**config.mk**
```make
export PLATFORM = ihp-sg13g2
export DESIGN_NAME = ex_stage_md
export DESIGN_NICKNAME = d
export VERILOG_FILES = /design/src/rtl/ex_stage_md.sv
export SDC_FILE = /design/constraint.sdc
export NUM_CORES = 2
export LEC_CHECK = 0
export ABC_AREA = 1
export ABC_CLOCK_PERIOD_IN_PS = 3900
export BUFFER_PORTS_ARGS = -buffer_cell sg13g2_buf_2
export CAP_MARGIN = 40
export CORE_AREA = 35 35 318 321
export DETAILED_ROUTE_END_ITERATION = 12
export DIE_AREA = 0 0 353 356
export GPL_ROUTABILITY_DRIVEN = 1
export PLACE_DENSITY_LB_ADDON = 0.05
export SLEW_MARGIN = 20
export SYNTH_ARGS = -nofsm -noshare
export SYNTH_HDL_FRONTEND = slang
export SYNTH_SLANG_ARGS = --single-unit
```
**constraint.sdc**
```tcl
create_clock -name clk -period 3.9 [get_ports clk]
set_clock_uncertainty 0.05 [all_clocks]
set_input_delay 0.195 -clock clk [delete_from_list [all_inputs] [get_ports clk]]
set_output_delay 0.195 -clock clk [all_outputs]
set_load 0.1 [all_outputs]
```
**src/rtl/ex_stage_md.sv**
```systemverilog
// Registered execute stage: forwarding muxes, single-cycle ALU and an iterative
// RV32M multiply/divide unit; also holds the EX/MEM pipeline register.
module ex_stage_md #(
   parameter int WORD_SIZE = 32,
   parameter int NUM_REGS  = 32,
   parameter int REG_SEL   = $clog2(NUM_REGS),
   parameter int ADDR_SIZE = 10
) (
   input  logic                 clk,
   input  logic                 rst,
   input  logic                 in_valid,
   input  logic                 flush,
   input  logic [ADDR_SIZE-1:0] pc,
   input  logic [WORD_SIZE-1:0] data1,
   input  logic [WORD_SIZE-1:0] wb_forward1,
   input  logic [WORD_SIZE-1:0] mem_forward1,
   input  logic [WORD_SIZE-1:0] data2,
   input  logic [WORD_SIZE-1:0] wb_forward2,
   input  logic [WORD_SIZE-1:0] mem_forward2,
   input  logic [1:0]           sel_forward1,
   input  logic [1:0]           sel_forward2,
   input  logic [WORD_SIZE-1:0] immd,
   input  logic [3:0]           alu_op,
   input  logic                 alu_src,
   input  logic                 md_en,
   input  logic [2:0]           md_op,
   input  logic [REG_SEL-1:0]   rd,
   input  logic [1:0]           data_size,
   input  logic                 data_sign,
   output logic                 busy,
   output logic                 out_valid,
   output logic [WORD_SIZE-1:0] result,
   output logic [WORD_SIZE-1:0] save_data,
   output logic                 zero,
   output logic [ADDR_SIZE-1:0] branch_target,
   output logic [REG_SEL-1:0]   rd_out,
   output logic [1:0]           data_size_out,
   output logic                 data_sign_out
);

   localparam int W     = WORD_SIZE;
   localparam int CNT_W = $clog2(WORD_SIZE);
   localparam int SH_W  = $clog2(WORD_SIZE);
   localparam logic [CNT_W-1:0] CNT_LAST = CNT_W'(WORD_SIZE - 1);

   localparam logic [3:0] ALU_ADD  = 4'd0;
   localparam logic [3:0] ALU_SUB  = 4'd1;
   localparam logic [3:0] ALU_AND  = 4'd2;
   localparam logic [3:0] ALU_OR   = 4'd3;
   localparam logic [3:0] ALU_XOR  = 4'd4;
   localparam logic [3:0] ALU_SLL  = 4'd5;
   localparam logic [3:0] ALU_SRL  = 4'd6;
   localparam logic [3:0] ALU_SRA  = 4'd7;
   localparam logic [3:0] ALU_SLT  = 4'd8;
   localparam logic [3:0] ALU_SLTU = 4'd9;
   localparam logic [3:0] ALU_PASS = 4'd10;

   localparam logic [2:0] MD_MUL    = 3'd0;
   localparam logic [2:0] MD_MULH   = 3'd1;
   localparam logic [2:0] MD_MULHSU = 3'd2;
   localparam logic [2:0] MD_MULHU  = 3'd3;
   localparam logic [2:0] MD_DIV    = 3'd4;
   localparam logic [2:0] MD_DIVU   = 3'd5;

   typedef enum logic [1:0] {IDLE, ITER, FIX} state_t;

   state_t state_q, state_d;

   logic [W-1:0]         fwd1, fwd2, alu_b, alu_res;
   logic [SH_W-1:0]      shamt;
   logic [ADDR_SIZE-1:0] imm_addr, bt;
   logic                 accept;

   // Iterative unit state: hi/lo double as product (mul) or remainder/quotient (div)
   logic [W-1:0]         hi_q, lo_q, opnd_q;
   logic [CNT_W-1:0]     cnt_q;
   logic [2:0]           md_op_q;
   logic                 sign1_q, sign2_q, dz_q;
   logic [W-1:0]         pend_save_q;
   logic [ADDR_SIZE-1:0] pend_bt_q;
   logic [REG_SEL-1:0]   pend_rd_q;
   logic [1:0]           pend_size_q;
   logic                 pend_sign_q;

   logic                 op1_signed, op2_signed, s1, s2;
   logic [W-1:0]         a_abs, b_abs;
   logic [W:0]           mul_sum, div_sh, div_diff;
   logic                 div_ok;
   logic [2*W-1:0]       prod, prod_fix;
   logic [W-1:0]         quo, rem, md_res;

   logic                 out_valid_q, zero_q, data_sign_q;
   logic [W-1:0]         result_q, save_data_q;
   logic [ADDR_SIZE-1:0] branch_target_q;
   logic [REG_SEL-1:0]   rd_q;
   logic [1:0]           data_size_q;

   // NOTE: every always_comb output gets a default first so no path can infer a latch.
   always_comb begin
      fwd1 = data1;
      fwd2 = data2;
      case (sel_forward1)
         2'd1:    fwd1 = mem_forward1;
         2'd2:    fwd1 = wb_forward1;
         default: fwd1 = data1;
      endcase
      case (sel_forward2)
         2'd1:    fwd2 = mem_forward2;
         2'd2:    fwd2 = wb_forward2;
         default: fwd2 = data2;
      endcase
   end

   assign alu_b    = alu_src ? immd : fwd2;
   assign shamt    = alu_b[SH_W-1:0];
   assign imm_addr = ADDR_SIZE'({immd, 2'b00});
   assign bt       = pc + imm_addr;
   assign busy     = (state_q != IDLE);
   assign accept   = in_valid && !busy && !flush;

   always_comb begin
      alu_res = '0;
      case (alu_op)
         ALU_ADD:  alu_res = fwd1 + alu_b;
         ALU_SUB:  alu_res = fwd1 - alu_b;
         ALU_AND:  alu_res = fwd1 & alu_b;
         ALU_OR:   alu_res = fwd1 | alu_b;
         ALU_XOR:  alu_res = fwd1 ^ alu_b;
         ALU_SLL:  alu_res = fwd1 << shamt;
         ALU_SRL:  alu_res = fwd1 >> shamt;
         ALU_SRA:  alu_res = $signed(fwd1) >>> shamt;
         ALU_SLT:  alu_res = W'($signed(fwd1) < $signed(alu_b));
         ALU_SLTU: alu_res = W'(fwd1 < alu_b);
         ALU_PASS: alu_res = alu_b;
         default:  alu_res = '0;
      endcase
   end

   // Operand conditioning at capture: magnitudes plus sign flags
   assign op1_signed = (md_op != MD_MULHU) && (md_op != MD_DIVU) && (md_op != 3'd7);
   assign op2_signed = (md_op == MD_MUL) || (md_op == MD_MULH) ||
                       (md_op == MD_DIV) || (md_op == 3'd6);
   assign s1    = op1_signed && fwd1[W-1];
   assign s2    = op2_signed && fwd2[W-1];
   assign a_abs = s1 ? -fwd1 : fwd1;
   assign b_abs = s2 ? -fwd2 : fwd2;

   assign mul_sum  = {1'b0, hi_q} + (lo_q[0] ? {1'b0, opnd_q} : '0);
   assign div_sh   = {hi_q, lo_q[W-1]};
   assign div_diff = div_sh - {1'b0, opnd_q};
   assign div_ok   = !div_diff[W];

   // Sign fix-up; the most-negative / -1 case falls out naturally (|q| = 2^(W-1), positive sign)
   assign prod     = {hi_q, lo_q};
   assign prod_fix = (sign1_q ^ sign2_q) ? -prod : prod;
   assign quo      = dz_q ? '1 : ((sign1_q ^ sign2_q) ? -lo_q : lo_q);
   assign rem      = sign1_q ? -hi_q : hi_q;

   always_comb begin
      md_res = rem;
      case (md_op_q)
         MD_MUL:                        md_res = prod_fix[W-1:0];
         MD_MULH, MD_MULHSU, MD_MULHU:  md_res = prod_fix[2*W-1:W];
         MD_DIV, MD_DIVU:               md_res = quo;
         default:                       md_res = rem;
      endcase
   end

   always_comb begin
      state_d = state_q;
      case (state_q)
         IDLE:    if (accept && md_en) state_d = ITER;
         ITER:    if (cnt_q == CNT_LAST) state_d = FIX;
         FIX:     state_d = IDLE;
         default: state_d = IDLE;
      endcase
      if (flush) state_d = IDLE;
   end

   always_ff @(posedge clk) begin
      if (rst) state_q <= IDLE;
      else     state_q <= state_d;
   end

   // NOTE: datapath registers carry no reset; they are always loaded at accept before use.
   always_ff @(posedge clk) begin
      if (accept && md_en) begin
         hi_q        <= '0;
         lo_q        <= md_op[2] ? a_abs : b_abs;
         opnd_q      <= md_op[2] ? b_abs : a_abs;
         cnt_q       <= '0;
         md_op_q     <= md_op;
         sign1_q     <= s1;
         sign2_q     <= s2;
         dz_q        <= (fwd2 == '0);
         pend_save_q <= fwd2;
         pend_bt_q   <= bt;
         pend_rd_q   <= rd;
         pend_size_q <= data_size;
         pend_sign_q <= data_sign;
      end else if (state_q == ITER) begin
         cnt_q <= cnt_q + 1'b1;
         if (md_op_q[2]) begin
            hi_q <= div_ok ? div_diff[W-1:0] : div_sh[W-1:0];
            lo_q <= {lo_q[W-2:0], div_ok};
         end else begin
            hi_q <= mul_sum[W:1];
            lo_q <= {mul_sum[0], lo_q[W-1:1]};
         end
      end
   end

   always_ff @(posedge clk) begin
      if (rst || flush) begin
         out_valid_q     <= 1'b0;
         result_q        <= '0;
         zero_q          <= 1'b0;
         save_data_q     <= '0;
         branch_target_q <= '0;
         rd_q            <= '0;
         data_size_q     <= '0;
         data_sign_q     <= 1'b0;
      end else begin
         out_valid_q <= 1'b0;
         if (accept && !md_en) begin
            out_valid_q     <= 1'b1;
            result_q        <= alu_res;
            zero_q          <= (alu_res == '0);
            save_data_q     <= fwd2;
            branch_target_q <= bt;
            rd_q            <= rd;
            data_size_q     <= data_size;
            data_sign_q     <= data_sign;
         end else if (state_q == FIX) begin
            out_valid_q     <= 1'b1;
            result_q        <= md_res;
            zero_q          <= (md_res == '0);
            save_data_q     <= pend_save_q;
            branch_target_q <= pend_bt_q;
            rd_q            <= pend_rd_q;
            data_size_q     <= pend_size_q;
            data_sign_q     <= pend_sign_q;
         end
      end
   end

   assign out_valid     = out_valid_q;
   assign result        = result_q;
   assign zero          = zero_q;
   assign save_data     = save_data_q;
   assign branch_target = branch_target_q;
   assign rd_out        = rd_q;
   assign data_size_out = data_size_q;
   assign data_sign_out = data_sign_q;

endmodule

```
Word-level counts from Yosys, hierarchy flattened
Cells that the tools add are included.

Flip-flop bits (word level): 243. Input port bits: 259. Output and inout bits: 85. Logic and storage cells: 140.

Add/sub/neg operators: 11. Magnitude comparators: 2. Equality and inequality tests: 30. Shift-type cells: 3. Mux-type cells: 38. Bitwise gates (word level): 4. Reduce and logical (&&, ||, !) cells: 30.

Operators by type and width (number): 32-bit 2-to-1 mux (18); 32-bit one-hot mux with 11 select lines (1); 32-bit negator (4); 32-bit one-hot mux with 2 select lines (2); 32-bit zero test (3); 32-bit one-hot mux with 3 select lines (1); 32-bit < comparator (2); 64-bit 2-to-1 mux (1); 64-bit negator (1); 32-bit by 32-bit adder with 33-bit output (1); 33-bit by 32-bit subtractor with 33-bit output (1); 32-bit adder (1); 32-bit bitwise AND (1); 32-bit bitwise OR (1); 32-bit by 5-bit << shifter with 32-bit output (1); 32-bit by 5-bit >> shifter with 32-bit output (1); 32-bit by 5-bit >>> shifter with 32-bit output (1); 32-bit subtractor (1); 32-bit XOR (1); 10-bit 2-to-1 mux (2); 4-bit by 3-bit == test with 1-bit output, second input constant (4); 3-bit == test, second input constant (4); 4-bit == test, second input constant (3); 10-bit adder (1); 26 further kinds (61).

Longest topological paths before layout
Depth in word-level cells: 8. Depth in mapped cells: 51. Gate-level depth less buffers: 49.

Worst setup path before layout
Ideal clock, no wire load.

Kind: register -> register. From: register lo_q[0]. To: register zero_q, in the netlist zero. Setup time: 0.124 ns. Data arrival time: 3.407 ns. Data required time: 3.726 ns. Setup slack: 0.318 ns. Stages on the path, launching flop included: 47. Path buffers: 3. Clock period less this slack: 3.582 ns. Cells stage by stage: dfrbpq_1 buf_16 nor2_2 inv_2 nor2_2 nand2_2 nor2_2 nand2_2 nor2_2 nand3_1 nor2_2 nand2_2 nor2_2 nand2_2 nor2_2 inv_2 nor2_2 nand2_2 (+11 left out) nand2_2 nor2_2 nand2_2 nor2_2 nand2_2 nor2_2 nand2_2 buf_8 buf_16 o21ai_1 xnor2_1 o21ai_1 nor3_2 nand4_1 nor2_1 nor2b_2 nor2_2 a21oi_2.

Longest elaborated chain between the ends: 7. Elaborated cells between the ends (all ways): 9. Classes of those cells: add/sub (2); mux (6); reduce/logical (1).

RTL lines: from (decl) (line 75) `logic [W-1:0] hi_q, lo_q, opnd_q;`; from (signal assigned) (line 189) `lo_q <= md_op[2] ? a_abs : b_abs;`; from (signal assigned) (line 205) `lo_q <= {lo_q[W-2:0], div_ok};`; from (signal assigned) (line 208) `lo_q <= {mul_sum[0], lo_q[W-1:1]};`; 32-bit negator (line 156) `assign quo = dz_q ? '1 : ((sign1_q ^ sign2_q) ? -lo_q : lo_q);`; 32-bit 2-to-1 mux (2 in series) (line 156); 32-bit one-hot mux with 3 select lines (*) (line 161) `case (md_op_q)`; 32-bit zero test (*) (line 237) `zero_q <= (md_res == '0);`; 1-bit 2-to-1 mux (*) (line 234) `end else if (state_q == FIX) begin`; 1-bit 2-to-1 mux (*) (line 225) `if (accept && !md_en) begin`; to (signal assigned) (line 228) `zero_q <= (alu_res == '0);`; to (signal assigned) (line 237); to (decl) (line 92) `logic out_valid_q, zero_q, data_sign_q;`.

Every way passes the cells marked *; elsewhere a longest branch is shown, timed or not. The select of a mux whose other input is x is not followed. A chain may end at the register's enable or synchronous reset.

Worst setup path after layout
Same ends and word-level chain as after synthesis.

==> impl_results.md <==
* Rows at 74
* Clk Latency, worst-skew pair at ~270 ps
* CTS tree: done
* Synth unique cells at between 40 and 50
* Hold WS at between 70 and 80 ps
* Cell Area, Placed at between 50000 and 60000 um^2
* Layout overhead on the synthesized area at 20.8%
* Ports at 344
* Grt ovf at 0
* Clk slew on worst S/H paths at about 30 ps
* Hold path cells at 3
* Max-fanout violation count at 0
* Worst setup path category: flip-flop to flip-flop
* WP data required at 3990 ps
* Final hold vios at 0
* Power Dens Cells at 194 nW/um^2
* Die width at around 350 um
* Most Frequent Cell on Critical Path: nor2_2
* Lkg Pwr at 1530 nW
* Crit end category: flip-flop
* Worst Path Max Fanout at 6
* Non-filler instance count after layout at approximately 5.6k
* Setup violators final at 2
* Largest net degree at the start of global routing at 9
* Outcome: finished with violations
* HPWL after detailed placement at approximately 140000 um
* Antenna Cells at 0
* DRT Pass-1 Iters at 6
* Avg Inst Size Synth at approximately 11 um^2
* Least-Margin Pin Slew at 516 ps
* Fmax at roughly 250 MHz
* Final setup margin at -166 ps
* WL per Instance at about 29 um
* Slowest-stage cell, CP: dfrbpq_2
* Max-slew headroom at 79.4%
* CTS H-tree lvls at 3
* Vias in the first global route at between 30k and 40k
* Failing checks: setup timing
* Port Buffer Count at 343
* Core Area at slightly below 80000 um^2
* R2r setup slk at -170 ps
* Peak supply drop at around 12 mV
* Commonest non-fill, non-tap cells in the layout: 807 x nand2_1, 702 x buf_1, 466 x a21oi_1, 444 x inv_1, 438 x nor2_1
* Tapcell count at 0
* First-pass GRT wire length at between 200000 and 250000 um
* Routed Antenna Nets at 0
* Max clock buf depth at 3
* Share of cells above drive strength 1 at roughly an eighth
* Die area at 126000 um^2
* Final net count at about 5.8k
* Final Critical Period at roughly 4100 ps
* CTS Sinks at about 240
* Critical path startpoint category: flip-flop
* Fin. max-slew vios at 0
* Worst min-delay path startpoint: md_op[0]
* Synth warnings at 1
* WL final at between 150000 and 200000 um
* Crit. Startpoint: lo_q[0]
* Final GP Congestion at ~0.66
* FF+latch count, synth at 243
* Final Cycle Share at 104%
* Initial antenna violation count at 0
* Mapped cell area at about 49000 um^2
* Cells after Synth at between 4k and 5k
* DRC viols at 0
* FF-to-FF path depth at between 40 and 50
* Max cap viols at 0
* Die Y at 356 um
* Initial Util at 62.0%
* Worst Hold End: md_op_q[0]
* Post-Place Cells at between 5k and 6k
* Final Util at roughly 75%
* Sequential share of the synthesized area at between 20% and 30%
* RSZ-0062 raised after global routing: true
* Critical Path Max Stage Delay at ~180 ps
* CTS buffer count at 40
* Post-route cell area at 59200 um^2
* Worst r2r src: lo_q[0]
* Drt via density at 6.42
* Vias at 35.8k
* Crit path DAT at 4160 ps
* CTS root buf: buf_16
* Drt initial violations at ~3.3k
* Hold/Removal Path Class: input port to flip-flop
* Global Route Usage Sum at 15.9%
* Leading cell type in the layout, fill and taps excluded: nand2_1
* Worst r2r dst: zero
==> state kept, by name, summed over array words and instances, names as in the netlist, 2 cells and up <==
name           cells
pend_bt_q         10
pend_save_q       32
pend_rd_q          5
opnd_q            32
cnt_q              5
data_size_out      2
branch_target     10
rd_out             5
hi_q              32
lo_q              32
md_op_q            3
state_q            2
pend_size_q        2
save_data         32
result            32
==> repair_timing <==
| item | 4_1_cts | 5_1_grt |
|---|---|---|
| setup buffers | 3 | 112 |
| pin swaps | 2 | 60 |
| hold buffers | 0 | 0 |
| gates resized for setup | 2 | 142 |
| setup endpoints to repair | 1 | 64 |
==> cells by family (layout without fill, tap and decap cells) <==
family | after synthesis | count (layout) | share of synthesized area [%]
and+or+nand+nor | 2041 | 2041 | 33.6
AOI/OAI and AO/OA | 1225 | 1225 | 24.3
buffers and inverters | 872 | 1631 | 12.0
DFF | 243 | 243 | 24.3
xor gates and xnor gates | 164 | 164 | 4.85
muxes | 25 | 25 | 0.925
other | 1 | 243 | 0.0148
==> worst max-delay path, delay by kind of cell (launching register included) <==
kind            cells  cell delay [ps]
simple gates       36             2930
compound gates      3              340
buf+inv             5              290
flops               1              180
xor+xnor            1              130
==> per-stage QoR <==
| stage | setup WS (ps) | TNS (ps) | total power, mW |
|---|---|---|---|
| 2_1_floorplan | 318 | 0 | 7.17 |
| 3_3_place_gp | -14.7 | -18.9 | 8.50 |
| 3_5_place_dp | -48.2 | -134 | 8.58 |
| 4_1_cts | 0.439 | 0 | 10.9 |
| 5_1_grt | -352 | -5110 | 12.0 |
| 6_report | -166 | -181 | 11.5 |
==> synth_stat cells <==
cell        n  area [um^2]
a21o_1     33          419
a21oi_1   490         4450
a21oi_2     2         29.0
a221oi_1   48          697
a22oi_1   229         2480
and2_1     54          490
and2_2      1         10.9
and3_1     10          127
and4_1      1         14.5
buf_1     349         2530
buf_16      3          136
buf_2      41          372
buf_4       9          131
buf_8       5          118
dfrbpq_1  243        11900
inv_1     445         2420
inv_16      1         34.5
inv_2      16          116
inv_4       3         32.7
mux2_1     25          454
nand2_1   863         6260
nand2_2    24          261
nand2b_1   74          671
nand2b_2    1         14.5
nand3_1   299         2710
nand3b_1   25          318
nand4_1    14          152
nor2_1    449         3260
nor2_2     31          337
nor2b_1    64          581
nor2b_2     1         12.7
nor3_1    110          998
nor3_2      5         81.6
nor4_1     11          120
nor4_2      2         43.5
o21ai_1   423         3840
or2_1       1         9.07
or3_1       1         12.7
tiehi       1         7.26
xnor2_1   143         2080
xor2_1     21          305
==> cell type report <==
type | count | area [um^2]
timing repair buffer | 1123 | 9430
fill | 4095 | 19800
inverter | 465 | 2620
multi-input combinational | 3455 | 31600
sequential | 243 | 11900
clock inverter | 2 | 16.3
clock buffer | 41 | 1860
tie | 243 | 1760
==> power by group <==
part / switching, mW / total [mW] / internal, mW
Combinational: 3.07 / 4.93 / 1.86
Sequential: 0.304 / 4.18 / 3.88
Clock: 0.819 / 2.35 / 1.53
Total: 4.20 / 11.5 / 7.27
==> worst max path at each step <==
stage | end | cells past startpoint
floorplan | zero | 46
global placement | lo_q[30] | 37
detailed placement | lo_q[30] | 37
CTS | zero | 45
global route | zero | 45
finish | zero | 45
==> metal layers <==
metal / vias up / wire length, um / GRT usage [%]
Metal5: - / 1220 / 0.139
Metal4: 101 / 19800 / 2.61
Metal3: 2389 / 71800 / 25.6
Metal2: 16200 / 69800 / 36.6
Metal1: 17100 / - / -
(Power assumes the default switching activity.)
